### config.mk
export PLATFORM = ihp-sg13g2
export DESIGN_NAME = ram_ctrl
export DESIGN_NICKNAME = d
export VERILOG_FILES = /design/src/rtl/ram_ctrl_pkg.sv /design/src/rtl/ram_ctrl_strobe_timer.sv /design/src/rtl/ram_ctrl.sv
export SDC_FILE = /design/constraint.sdc
export NUM_CORES = 1
export LEC_CHECK = 0
export BUFFER_PORTS_ARGS = -buffer_cell sg13g2_buf_4
export CORE_MARGIN = 24
export CORE_UTILIZATION = 30
export CTS_CLUSTER_DIAMETER = 120
export DETAILED_ROUTE_END_ITERATION = 7
export PLACE_DENSITY = 0.62
export SETUP_SLACK_MARGIN = 0.5
export SLEW_MARGIN = 10
export SYNTH_ARGS = -nofsm -noshare
export SYNTH_HDL_FRONTEND = slang
export SYNTH_HIERARCHICAL = 1
export SYNTH_SLANG_ARGS = --single-unit
### constraint.sdc
create_clock -name clk -period 1.24 [get_ports clk]
set_input_delay 0.248 -clock clk [delete_from_list [all_inputs] [get_ports clk]]
set_output_delay 0.248 -clock clk [all_outputs]
set_load 0.02 [all_outputs]
### src/rtl/ram_ctrl_pkg.sv
`default_nettype none
// ============================================================================
// Module      : ram_ctrl_pkg
// Description : Shared types and constants for the strobe-driven RAM
//               controller. Holds the controller state encoding, the default
//               RAM geometry and the helper that sizes the phase timer.
// Revision    : 1.0 - initial release
// ============================================================================
package ram_ctrl_pkg;

    localparam int c_def_addr_w = 8;
    localparam int c_def_data_w = 16;

    typedef enum logic [2:0] {
        IDLE   = 3'd0,
        SETUP  = 3'd1,
        STROBE = 3'd2,
        HOLD   = 3'd3,
        RESP   = 3'd4
    } state_t;

    // The timer holds (phase length - 1) for the longer of the two timed
    // phases; one spare bit keeps the width >= 1 when both phases are 1 cycle.
    function automatic int timer_width(input int setup_cyc, input int strobe_cyc);
        int longest;
        longest = (setup_cyc > strobe_cyc) ? setup_cyc : strobe_cyc;
        return $clog2(longest) + 1;
    endfunction

endpackage
`default_nettype wire

### src/rtl/ram_ctrl_strobe_timer.sv
`default_nettype none
// ============================================================================
// Module      : ram_strobe_timer
// Description : Load/decrement phase counter. Loaded with (cycles - 1) on
//               phase entry, counts down to zero and then idles there.
//               done is high while the count is zero, i.e. during the last
//               cycle of the current phase.
// Ports       : clk, rst_n     - clock, async active-low reset
//               load           - load load_val this cycle (has priority)
//               load_val       - reload value
//               done           - count has reached zero
// Revision    : 1.0 - initial release
// ============================================================================
module ram_strobe_timer
    import ram_ctrl_pkg::*;
#(
    parameter int CNT_W = 2
) (
    input  logic             clk,
    input  logic             rst_n,
    input  logic             load,
    input  logic [CNT_W-1:0] load_val,
    output logic             done
);

    logic [CNT_W-1:0] r_count;

    always_ff @(posedge clk or negedge rst_n) begin
        if (!rst_n) begin
            r_count <= '0;
        end else if (load) begin
            r_count <= load_val;
        end else if (r_count != '0) begin
            r_count <= r_count - 1'b1;
        end
    end

    assign done = (r_count == '0);

endmodule
`default_nettype wire

### src/rtl/ram_ctrl.sv
`default_nettype none
// ============================================================================
// Module      : ram_ctrl
// Description : Single-transaction initiator for a strobe-driven RAM macro.
//               Accepts one read/write request, sequences
//               SETUP -> STROBE -> HOLD around the RAM strobes, then presents
//               the response until it is consumed. Every output is a flop.
// Ports       : clk, rst_n                 - clock, async active-low reset
//               req_valid/req_ready        - request handshake
//               req_we/req_addr/req_wdata  - request payload
//               rsp_valid/rsp_ready        - response handshake
//               rsp_we/rsp_rdata           - response payload (rdata 0 on writes)
//               mem_cs/mem_we/mem_re       - RAM chip select and strobes
//               mem_addr/mem_data          - RAM address / write data
//               mem_q                      - RAM read data
// Revision    : 1.0 - initial release
// ============================================================================
module ram_ctrl
    import ram_ctrl_pkg::*;
#(
    parameter int ADDR_W     = c_def_addr_w,
    parameter int DATA_W     = c_def_data_w,
    parameter int SETUP_CYC  = 1,
    parameter int STROBE_CYC = 1
) (
    input  logic              clk,
    input  logic              rst_n,
    input  logic              req_valid,
    output logic              req_ready,
    input  logic              req_we,
    input  logic [ADDR_W-1:0] req_addr,
    input  logic [DATA_W-1:0] req_wdata,
    output logic              rsp_valid,
    input  logic              rsp_ready,
    output logic              rsp_we,
    output logic [DATA_W-1:0] rsp_rdata,
    output logic              mem_cs,
    output logic              mem_we,
    output logic              mem_re,
    output logic [ADDR_W-1:0] mem_addr,
    output logic [DATA_W-1:0] mem_data,
    input  logic [DATA_W-1:0] mem_q
);

    localparam int                 c_cnt_w       = timer_width(SETUP_CYC, STROBE_CYC);
    localparam logic [c_cnt_w-1:0] c_setup_load  = c_cnt_w'(SETUP_CYC - 1);
    localparam logic [c_cnt_w-1:0] c_strobe_load = c_cnt_w'(STROBE_CYC - 1);

    state_t             r_state;
    state_t             w_next_state;
    logic               r_we;
    logic               w_timer_load;
    logic [c_cnt_w-1:0] w_timer_val;
    logic               w_timer_done;

    ram_strobe_timer #(
        .CNT_W (c_cnt_w)
    ) u_timer (
        .clk      (clk),
        .rst_n    (rst_n),
        .load     (w_timer_load),
        .load_val (w_timer_val),
        .done     (w_timer_done)
    );

    always_ff @(posedge clk or negedge rst_n) begin
        if (!rst_n) begin
            r_state <= IDLE;
        end else begin
            r_state <= w_next_state;
        end
    end

    // The timer is reloaded on the edge that enters each timed phase, so it
    // reads (cycles - 1) in the phase's first cycle and done marks its last.
    always_comb begin
        w_next_state = r_state;
        w_timer_load = 1'b0;
        w_timer_val  = c_setup_load;
        case (r_state)
            IDLE: begin
                if (req_valid) begin
                    w_next_state = SETUP;
                    w_timer_load = 1'b1;
                    w_timer_val  = c_setup_load;
                end
            end
            SETUP: begin
                if (w_timer_done) begin
                    w_next_state = STROBE;
                    w_timer_load = 1'b1;
                    w_timer_val  = c_strobe_load;
                end
            end
            STROBE: begin
                if (w_timer_done) begin
                    w_next_state = HOLD;
                end
            end
            HOLD: begin
                w_next_state = RESP;
            end
            RESP: begin
                if (rsp_ready) begin
                    w_next_state = IDLE;
                end
            end
            default: begin
                w_next_state = IDLE;
            end
        endcase
    end

    // Outputs are decoded from the next state and registered, so each output
    // changes on the same edge as the state it belongs to and no input reaches
    // an output without passing through a flop.
    always_ff @(posedge clk or negedge rst_n) begin
        if (!rst_n) begin
            req_ready <= 1'b1;
            rsp_valid <= 1'b0;
            rsp_we    <= 1'b0;
            rsp_rdata <= '0;
            mem_cs    <= 1'b0;
            mem_we    <= 1'b0;
            mem_re    <= 1'b0;
            mem_addr  <= '0;
            mem_data  <= '0;
            r_we      <= 1'b0;
        end else begin
            req_ready <= (w_next_state == IDLE);
            rsp_valid <= (w_next_state == RESP);
            mem_cs    <= (w_next_state == SETUP) || (w_next_state == STROBE) ||
                         (w_next_state == HOLD);
            // r_we was latched when SETUP was entered, well before STROBE.
            mem_we    <= (w_next_state == STROBE) && r_we;
            mem_re    <= (w_next_state == STROBE) && !r_we;

            // The mem_addr/mem_data flops double as the request latch; they
            // are only written on acceptance, so they stay put through RESP.
            if ((r_state == IDLE) && req_valid) begin
                r_we     <= req_we;
                mem_addr <= req_addr;
                mem_data <= req_we ? req_wdata : '0;
            end

            // mem_q was refreshed by the mem_re rising edge during STROBE and
            // is sampled on the edge leaving HOLD.
            if (r_state == HOLD) begin
                rsp_we    <= r_we;
                rsp_rdata <= r_we ? '0 : mem_q;
            end
        end
    end

endmodule
`default_nettype wire

# [Word-level counts from Yosys, hierarchy flattened]
# Index checks and enable logic that the tools add are counted.
[word_totals] out_inout_bits=46 input_bits=45 register_bits=51 word_cells=41
[op_classes] n_eq_ne=8 add_sub_neg=1 muxes=12 reduce_logical=8
[op_table] cell="2-to-1 mux 16 bit" n=2
[op_table] cell="one-hot mux 3 bit (5 select lines)" n=1
[op_table] cell="== test 3 x 2 -> 1 bit, second input constant" n=4
[op_table] cell="2-to-1 mux 3 bit" n=4
[op_table] cell="== test 3 x 1 -> 1 bit, second input constant" n=2
[op_table] cell="== test 3 bit, second input constant" n=2
[op_table] cell="zero test 3 bit" n=2
[op_table] cell="2-to-1 mux 1 bit" n=4
[op_table] cell="logical AND 1 bit" n=3
[op_table] cell="logical OR 1 bit" n=2
[op_table] cell="one-hot mux 1 bit (2 select lines)" n=1
[op_table] cell="zero test 1 bit" n=1
[op_table] cell="subtractor 1 bit, second input constant" n=1

# [Logic depth before layout (Yosys ltp)]
# Gate-level depths: netlist (run 1).
[logic_depth] ltp_word=5 mapped_depth=6 depth_no_buf=5

# [By module]
# The synthesis (run 1) kept the hierarchy.
[by_module_without_submodules] mod="ram_ctrl" area_per_inst_um2=3817.5 instances=1 cells_each=179 seq_area_each_um2=2400.5
[by_module_without_submodules] mod="ram_strobe_timer" area_per_inst_um2=63.5 instances=1 cells_each=3 seq_area_each_um2=49.0

# [Worst setup path before layout (run 1)]
# No wires, ideal clock.
[synth_path] kind="reg2reg" from="register r_state[2]" to="register mem_addr[5]" setup_time_ps=119 path_stages_with_launch=6 required_ps=1121 period_less_slack_ps=914 setup_slack_ps=326 arrival_ps=795 path_buffers=2 cell_sequence="dfrbpq_1 buf_8 nor3_2 nand2_2 buf_8 mux2_1"
[synth_via] elab_chain_len=2
[synth_rtl] item="from (decl)" line="ram_ctrl.sv:49" rtl="state_t r_state;"
[synth_rtl] item="from (signal assigned)" line="ram_ctrl.sv:70" rtl="r_state <= w_next_state;"
[synth_rtl] item="zero test 3 bit" line="ram_ctrl.sv:140" rtl="if ((r_state == IDLE) && req_valid) begin"
[synth_rtl] item="logical AND 1 bit" line="ram_ctrl.sv:140"
[synth_rtl] item="to (signal assigned)" line="ram_ctrl.sv:142" rtl="mem_addr <= req_addr;"
[synth_rtl] item="to (decl)" line="ram_ctrl.sv:40" rtl="output logic [ADDR_W-1:0] mem_addr,"
# No other way between the ends.
# A chain may end at the register's enable or synchronous reset.

# [Final worst setup path (run 1)]
[layout_path] from="register r_state[0]" to="register mem_re"
[layout_via] elab_chain_len=4 word_cells_on_any_way=12 classes_between="5 x eq/ne; 5 x mux; 2 x reduce/logical"
[layout_rtl] item="== test 3 bit (tied with other cells)" line="ram_ctrl.sv:80" rtl="case (r_state)"
[layout_rtl] item="one-hot mux 3 bit (5 select lines) *" line="ram_ctrl.sv:80"
[layout_rtl] item="== test 3 x 2 -> 1 bit *" line="ram_ctrl.sv:136" rtl="mem_re <= (w_next_state == STROBE) && !r_we;"
[layout_rtl] item="logical AND 1 bit *" line="ram_ctrl.sv:136"
[layout_rtl] item="to (signal assigned)" line="ram_ctrl.sv:136"
[layout_rtl] item="to (decl)" line="ram_ctrl.sv:39" rtl="output logic mem_re,"
# Every way passes the cells marked *; elsewhere a longest branch is shown, timed or not.

==> qor.csv, run 1 <==
metric;value;unit
max_freq;1.190;GHz
tightest_slew;0.2408;ns
drv_cap;0;
port_buffers;90;
grt_antenna_before_repair;0;
clock-sinks;50;
slew_headroom;0.9040;
drtAntennaViolNets;0;
setup_viol;0;
track_usage;0.04977;
clk_pin_slew;0.05;ns
hold_path_class;primary input to flip-flop;
status;finished, final reports clean;
finClkSkew;0.004722;ns
leakage;436.9;nW
dp_cells;286;
fill_cells;679;
utilization;0.5288;
drv_fanout;0;
core.rowCount;29;
syn-instance-count;182;
synth_simple_gate_area_frac;0.1449;
clockBufferDepth;2;
wl_metal3;3.698;mm
vias;1721;
dp_hpwl;7.043;mm
grt_max_degree;9;
drc;0;
pin_count;91;
grt_overflow;0;
period_needed;0.8401;ns
synth-compound-area-share;0.04955;
syn_avg_cell_area;21.32;sq um
metal2_length;5.679;mm
place_area;5253;sq um
diodes;0;
synth_comb_area_leader;simple AND/OR/NAND/NOR gates;
drtIter0Drc;83;
reg2reg_depth;5;
whs_path_depth;3;
grt_pass1_wl;14.01;mm
cp-end-kind;flip-flop;
drt_wl_total;9.437;mm
final_layout_size_suffix_gt1_frac;0.5405;
coreArea;12420;sq um
muxShareOfSynthArea;0.1192;
place_ws;0.2808;ns
stdcell_count;346;
critical_path_class;flip-flop to flip-flop;
finalHoldViolCount;0;
required;1.35;ns
fin_tns_setup;0;ns
drt_pass1_iterations;4;
yosysWarnings;4;
layout_setup_ws;0.3999;ns
start_util;0.3125;
ys_ff_latch;50;
syn_area;3881;sq um
irDropWorstVdd;9926;uV
seq_area;2526;sq um
post-route-period-util;0.6775;
worstPathMaxFanout;5;
slew_violations;0;
area_delta_synth_final;69.19;%
multiInputGateArea;1283;sq um
hold_buffers;0;
rsz0062_at_grt;yes;
taps;0;
metal4_length;60;microns
yosysSeqAreaShare;0.6311;
powerDensity;1206;nW/um^2
ctsRootBufferMaster;buf_4;
layout_common_cells;buf_4 (56), buf_8 (56), buf_1 (50), dfrbpq_2 (42), nand2_1 (22);
synth_nets;227;
drt-vias-per-instance;4.974;
dieWidth;161.7;microns
floorplan.die_area;26160;sq um
clk_latency;0.23;ns
h-tree-depth;3;
die_h;161.7;microns
tritoncts;done;
cp.arrival;0.95;ns
synth-xor-area-share;0;
avgRoutedWirePerCell;27.27;microns
place_congestion;0.5214;
crit_path_start_kind;flip-flop;
layout.nets;387;
cts_buffers;9;
grt_pass1_vias;1915;
synth.distinct_cells;21;
design_area;6566;sq um
[per-layer routing]
| metal | global-route usage | share of wire | up-vias |
|---|---|---|---|
| Metal3 | 0.07116 | 0.39 | 14 |
| Metal2 | 0.1348 | 0.60 | 747 |
| Metal5 | 0 | 0 | - |
| Metal4 | 0.0005192 | 0.0064 | 0 |
| Metal1 | - | - | 960 |
[synthesized netlist by cell type]
| cell | count | area share |
|---|---|---|
| inv_1 | 6 | 0.0084 |
| tielo | 1 | 0.0019 |
| buf_8 | 5 | 0.030 |
| nand2b_1 | 1 | 0.0023 |
| buf_1 | 4 | 0.0075 |
| nor4_1 | 1 | 0.0028 |
| and2_1 | 18 | 0.042 |
| buf_2 | 3 | 0.0070 |
| nand2_1 | 35 | 0.065 |
| nor3_2 | 1 | 0.0042 |
| nand3b_1 | 2 | 0.0065 |
| mux2_1 | 20 | 0.094 |
| nor2b_1 | 2 | 0.0047 |
| nor3_1 | 5 | 0.012 |
| nand2_2 | 1 | 0.0028 |
| a22oi_1 | 1 | 0.0028 |
| o21ai_1 | 18 | 0.042 |
| mux2_2 | 5 | 0.026 |
| dfrbpq_1 | 50 | 0.63 |
| a21oi_1 | 2 | 0.0047 |
| or2_1 | 1 | 0.0023 |
[critical path, cell delays in order (launching register included)]
cell      delay, ns
dfrbpq_2       0.22
buf_2          0.10
buf_8          0.07
and2_2         0.11
a22oi_1        0.10
nor3_1         0.11
[through the flow]
| stage | hold WS (ns) | power, mW |
|---|---|---|
| 2_1_floorplan | 0.2484 | 4.877 |
| 3_3_place_gp | 0.2755 | 5.807 |
| 3_5_place_dp | 0.2787 | 5.846 |
| 4_1_cts | 0.1724 | 7.846 |
| 5_1_grt | 0.1660 | 8.334 |
| 6_report | 0.1885 | 7.919 |
[area by class of cell]
class	count	area share
Multi-Input combinational cell	113	0.1954
Sequential cell	50	0.3846
Tie cell	1	0.001105
Clock buffer	9	0.01990
Inverter	6	0.006079
Clock inverter	6	0.004974
Timing Repair Buffer	161	0.3880
[state kept, by name, indices dropped and copies added, names as in the netlist, 3 cells and up]
name	count
mem_addr	8
mem_data	16
r_state	3
rsp_rdata	16
[kinds of logic after synthesis]
group                  count (synthesis)
flip-flops                            50
AO/OA/AOI/OAI                         21
other                                  1
AND/OR/NAND/NOR                       67
multiplexers                          25
buffers and inverters                 18
[worst paths after layout]
kind / from / to / slack, ns
hold / removal: mem_q[5] / rsp_rdata[5] / 0.19
min in group asynchronous: rst_n / mem_addr[4] / 0.21
setup / recovery: r_state[0] / mem_re / 0.40
setup reg to reg: r_state[0] / mem_re / 0.40
hold reg to reg: rsp_rdata[11] / rsp_rdata[11] / 0.30
max in group asynchronous: rst_n / mem_data[2] / 0.67
[what timing repair did]
item	4_1_cts	5_1_grt
setup buffers	39	6
pin swaps	3	5
gates resized for setup	124	11
setup endpoints to repair	92	93
[report_power, final]
group	internal (mW)	switching, mW
sequential	3.30	0.357
combinational	2.34	1.28
clock	0.282	0.351
Power figures use the tool's default switching activity.
==> run 2, diff against run 1 <==
--- a/config.mk
+++ b/config.mk
@@ -5,12 +5,13 @@
 export SDC_FILE = /design/constraint.sdc
 export NUM_CORES = 1
 export LEC_CHECK = 0
+export ABC_AREA = 1
 export BUFFER_PORTS_ARGS = -buffer_cell sg13g2_buf_4
 export CORE_MARGIN = 24
 export CORE_UTILIZATION = 30
 export CTS_CLUSTER_DIAMETER = 120
 export DETAILED_ROUTE_END_ITERATION = 7
-export PLACE_DENSITY = 0.62
+export PLACE_DENSITY = 0.63
 export SETUP_SLACK_MARGIN = 0.5
 export SLEW_MARGIN = 10
 export SYNTH_ARGS = -nofsm -noshare
==> constraint.sdc (replaced) <==
create_clock -name clk -period 0.85 [get_ports clk]
set_input_delay 0.17 -clock clk [delete_from_list [all_inputs] [get_ports clk]]
set_output_delay 0.17 -clock clk [all_outputs]
set_load 0.02 [all_outputs]
==> run 2 against run 1 <==
Net effect:
- the run now ends with negative setup slack unresolved
- sequential share of layout area rose by 1.7 points
- worst setup slack worse by 0.41 ns
- synthesized area is 4.5% lower
- cell count up 4.3%
- total power increased by 39%
- clock skew down 0.0025 ns
- combinational power increased by 30%
- critical path depth grew 1
- critical path type unchanged
==> qor.csv, run 2 <==
metric;value;unit
status;complete, but fails checks;
violations;negative setup slack;
layout.nets;402;
avgRoutedWirePerCell;25.55;microns
taps;0;
cp_common_cell;nand2_2;
synthDominantCellAreaShare;0.6611;
cp-end-kind;flip-flop;
powerDensity;1747;nW/um^2
leakage;403.7;nW
drv_cap;0;
finalHoldViolCount;0;
drt_pass1_iterations;4;
critical-path-slowest-cell;dfrbpq_2;
hold_ws;0.1088;ns
clockBufferDepth;2;
hold_path_class;primary input to flip-flop;
tightest_slew;0.1188;ns
layout_common_cells;buf_4 (60), buf_8 (56), dfrbpq_2 (47), inv_1 (43), buf_1 (37);
top_regs;mem_data (16), rsp_rdata (16), mem_addr (8);
slowest_delay;0.20;ns
clock-sinks;50;
irDropWorstVdd;29820;uV
fill_cells;654;
h-tree-depth;3;
clk_pin_slew;0.05;ns
dieWidth;159.1;microns
grt_pass1_vias;1905;
critical_path_class;flip-flop to flip-flop;
synthTopCellsByCount;dfrbpq_1 (50), inv_1 (40), nand2_1 (38), o21ai_1 (35), mux2_1 (8);
tritoncts;done;
hold_buffers;0;
cts_buffers;9;
final_common_cell;buf_4;
ys_ff_latch;50;
place_ws;-0.06069;ns
place_congestion;0.5419;
drt_wl_total;9.222;mm
track_usage;0.04990;
synth_top_cells_by_area;dfrbpq_1 (66%), o21ai_1 (8.6%), nand2_1 (7.4%);
drtAntennaViolNets;0;
syn_area;3705;sq um
max_freq;1.163;GHz
port_buffers;90;
crit_path_start_kind;flip-flop;
die_h;159.1;microns
yosysMostFrequentCell;dfrbpq_1;
coreArea;11740;sq um
finClkSkew;0.002211;ns
yosys_most_used_dff;dfrbpq_1;
period_needed;0.8600;ns
pin_count;91;
floorplan.die_area;25320;sq um
syn_avg_cell_area;18.43;sq um
slew_violations;0;
cp.arrival;0.96;ns
layout_setup_ws;-0.01003;ns
required;0.95;ns
grt_overflow;0;
drc;0;
clk_latency;0.23;ns
final_layout_size_suffix_gt1_frac;0.5402;
syn-instance-count;201;
synth_nets;246;
rsz0062_at_grt;yes;
yosysSeqAreaShare;0.6611;
worstPathCellList;nor2_2, nand2_2, inv_4, nand2_2, buf_8, o21ai_1;
vias;1740;
start_util;0.3157;
grt_max_degree;9;
setup_viol;3;
design_area;6316;sq um
place_area;5262;sq um
drtIter0Drc;60;
drt-vias-per-instance;4.820;
dp_hpwl;6.998;mm
worstPathMaxFanout;7;
synth_top_area_cell;dfrbpq_1;
yosysWarnings;4;
drv_fanout;0;
ctsRootBufferMaster;buf_4;
grt_antenna_before_repair;0;
grt_pass1_wl;13.63;mm
core.rowCount;28;
slew_headroom;0.9526;
synth.distinct_cells;18;
diodes;0;
post-route-period-util;1.012;
area_delta_synth_final;70.47;%
-- run 2: cell count changes after synthesis, sizes merged, moves of 3 or more --
cell   change
mux2      -17
nor2       +6
inv       +38
o21ai     +17
nand3      +3
nor3       -6
buf        -6
nand2      +7
and2      -18
-- run 2: cells by family after synthesis --
kind of cell    after synthesis  synth area share
mux                           8           0.03918
other cells                   1          0.001959
compound gates               36           0.08815
simple gates                 56            0.1190
flops                        50            0.6611
buf+inv                      50           0.09060
-- run 2: worst paths after layout --
| path | endpoint | slack (ns) | start | cells past startpoint |
|---|---|---|---|---|
| worst max-delay path | mem_data[11] | -0.01 | r_state[0] | 6 |
| worst max register to register | mem_data[11] | -0.01 | r_state[0] | 6 |
| max in group asynchronous | mem_addr[5] | 0.55 | rst_n | 3 |
| min in group asynchronous | mem_data[1] | 0.12 | rst_n | 1 |
| worst min-delay path | mem_data[15] | 0.11 | req_wdata[15] | 3 |
| worst min register to register | mem_re | 0.26 | r_we | 1 |
-- run 2: area by class of cell --
type | instances | area [sq um] | area share
tie | 1 | 7.258 | 0.001149
clock inverter | 6 | 32.66 | 0.005171
clock buffer | 9 | 130.6 | 0.02068
timing repair buffer | 151 | 2393 | 0.3789
multi-input combinational | 100 | 958.0 | 0.1517
sequential | 50 | 2535 | 0.4013
inverter | 44 | 259.5 | 0.04108
-- run 2: metrics by stage --
stage	util	setup TNS, ns	power (mW)	cells
after floorplan	-	-0.1735	6.788	201
after global placement	0.4484	-0.6641	8.468	304
after detailed placement	0.4484	-1.002	8.530	304
after CTS	0.5278	0	10.91	352
after global routing	0.5382	-1.321	11.65	361
final	0.5382	-0.01664	11.04	361
-- run 2: metal layers --
layer   part of all wire  track usage  vias up  wire length (microns)
Metal1                 -            -      970                      -
Metal2              0.51       0.1166      746                   4711
Metal3              0.48      0.08611       24                   4420
Metal4            0.0098            0        0                     90
Metal5                 0            0        -                      0
-- run 2: repair_timing --
item	CTS	global route
setup buffers	33	9
pin swaps	6	9
resized for setup	72	11
setup endpoints to repair	136	95
-- run 2: critical path, delay by kind of cell, from the launching register on --
kind	cells	cell delay [ns]
and+or+nand+nor	3	0.27
DFF	1	0.20
buffers and inverters	2	0.13
AOI/OAI and AO/OA	1	0.11
-- run 2: where the power goes --
group	internal [mW]	switching, mW	total (mW)
combinational	2.88	1.84	4.73
clock	0.411	0.511	0.923
sequential	4.87	0.515	5.38
total	8.16	2.87	11.0
==> run 3, diff against run 2 <==
--- a/config.mk
+++ b/config.mk
@@ -7,11 +7,12 @@
 export LEC_CHECK = 0
 export ABC_AREA = 1
 export BUFFER_PORTS_ARGS = -buffer_cell sg13g2_buf_4
+export CORE_ASPECT_RATIO = 0.75
 export CORE_MARGIN = 24
-export CORE_UTILIZATION = 30
+export CORE_UTILIZATION = 48
 export CTS_CLUSTER_DIAMETER = 120
 export DETAILED_ROUTE_END_ITERATION = 7
-export PLACE_DENSITY = 0.63
+export PLACE_DENSITY = 0.89
 export SETUP_SLACK_MARGIN = 0.5
 export SLEW_MARGIN = 10
 export SYNTH_ARGS = -nofsm -noshare
==> run 3 against run 2 <==
Net effect:
- the run still ends with negative setup slack unresolved
- flip-flop and latch count unchanged
- clock-buffer cell count increased by 1
- sequential power increased by 1%
- critical path depth increased by 1
- cell count up 4.2%
- worst setup slack lost 0.059 ns
- design area up 3.0%
- die area down 27%
- via count grew 14%
- critical path type unchanged
- largest cell class is now non-clock buffers
==> qor.csv, run 3 (synthesized netlist as in run 2, its figures left out) <==
metric;value;unit
status;complete, but fails checks;
violations;negative setup slack;
layout_common_cells;buf_8 (61), buf_4 (54), buf_1 (49), dfrbpq_2 (48), inv_1 (44);
max_freq;1.089;GHz
cp_common_cell;buf_8;
grt_pass1_vias;2031;
die_h;124.1;microns
dp_cells;311;
final_common_cell;buf_8;
design_area;6506;sq um
taps;0;
hold_buffers;0;
period_needed;0.9187;ns
pin_count;91;
diodes;0;
hp-start;mem_q[2];
drt_wl_total;11.01;mm
hold_path_class;primary input to flip-flop;
cp-startpoint;r_state[1];
drv_fanout;0;
finalHoldViolCount;0;
track_usage;0.07967;
grt_antenna_before_repair;0;
slew_violations;0;
cp.arrival;1.00;ns
irDropWorstVdd;14220;uV
powerDensity;1759;nW/um^2
drv_cap;0;
utilization;0.8945;
worstPathMaxFanout;4;
clockPowerShare;0.083;
floorplan.die_area;18540;sq um
drc;0;
place_congestion;0.5423;
grt_max_degree;9;
rsz0062_at_grt;yes;
worstPathCellList;inv_2, nor2_2, nand2_2, buf_2, buf_8, buf_8, o21ai_1;
top_regs;mem_data (16), rsp_rdata (16), mem_addr (8);
reg2reg_from;r_state[1];
stdcell_count;376;
layout.nets;416;
p_int;8.296;mW
h-tree-depth;3;
core.rowCount;19;
drt-vias-per-instance;5.261;
clk_latency;0.24;ns
critical-path-slowest-cell;dfrbpq_2;
cp-end-kind;flip-flop;
dieWidth;149.4;microns
grt_overflow;0;
ctsRootBufferMaster;buf_4;
area_delta_synth_final;75.61;%
cp.buffers_inverters;4;
dp_hpwl;7.357;mm
setup_viol;32;
required;0.93;ns
finClkSkew;0.006939;ns
drtIter0Drc;107;
hold_ws;0.1031;ns
critical-path-top-delay-family;buffers and inverters;
clockBufferDepth;2;
critical_path_class;flip-flop to flip-flop;
start_util;0.5094;
power_frac_comb;0.442;
slowest_delay;0.21;ns
clk_pin_slew;0.05;ns
coreArea;7274;sq um
fin_tns_setup;-0.6829;ns
layout_setup_ws;-0.06867;ns
clock-sinks;50;
avgRoutedWirePerCell;29.27;microns
crit_path_start_kind;flip-flop;
drtAntennaViolNets;0;
final_layout_size_suffix_gt1_frac;0.5293;
post-route-period-util;1.081;
power_frac_seq;0.475;
tightest_slew;0.1452;ns
p_switching;3.149;mW
leakage;140.3;nW
slew_headroom;0.9421;
place_area;5313;sq um
vias;1978;
grt_pass1_wl;15.80;mm
drt_pass1_iterations;4;
finalPower;11.45;mW
swShare;0.2751;
port_buffers;90;
place_ws;-0.08422;ns
cts_buffers;9;
tritoncts;done;
run 3: changes by cell type in the layout (fill, tap and decap cells not counted), sizes merged:
cell  delta
buf     +15
run 3: worst paths after layout:
| check | endpoint | slack (ns) | cells after the start |
|---|---|---|---|
| setup / recovery | rsp_we | -0.07 | 7 |
| hold / removal | rsp_rdata[2] | 0.10 | 3 |
| setup reg to reg | rsp_we | -0.07 | 7 |
| hold reg to reg | mem_re | 0.27 | 1 |
| max in group asynchronous | mem_addr[2] | 0.53 | 2 |
| min in group asynchronous | mem_data[5] | 0.11 | 1 |
run 3: final cells by class:
type / count / area, sq um
tie: 1 / 7.258
multi-input combinational: 100 / 961.6
clock buffer: 10 / 137.9
inverter: 44 / 254.0
clock inverter: 6 / 32.66
fill: 177 / 767.5
sequential: 50 / 2537
timing repair buffer: 165 / 2576
run 3: power by group through the flow:
stage	Combinational (mW)	Clock, mW	Sequential (mW)
3_3_place_gp	3.19	0	5.28
6_report	5.06	0.945	5.44
2_1_floorplan	1.04	0	5.74
5_1_grt	5.40	1.05	5.51
4_1_cts	4.68	0.951	5.39
3_5_place_dp	3.29	0	5.31
run 3: worst reg2reg max path, delay by kind of cell, from the launching register on:
family	cells	stage delay, ns
AOI/OAI and AO/OA	1	0.13
and+or+nand+nor	2	0.14
buffers and inverters	4	0.27
DFF	1	0.21
run 3: what timing repair did:
action | CTS | global route
pin swaps | 7 | 5
hold endpoints to repair | 0 | 0
gates resized for setup | 71 | 13
setup endpoints to repair | 130 | 95
setup buffers | 35 | 14
run 3: metal layers:
layer   global-route usage  vias to the layer above  wire, microns
Metal4            0.001937                        2            314
Metal5                   0                        -              6
Metal3              0.1240                       57           4838
Metal2              0.2007                      921           5847
Metal1                   -                      998              -
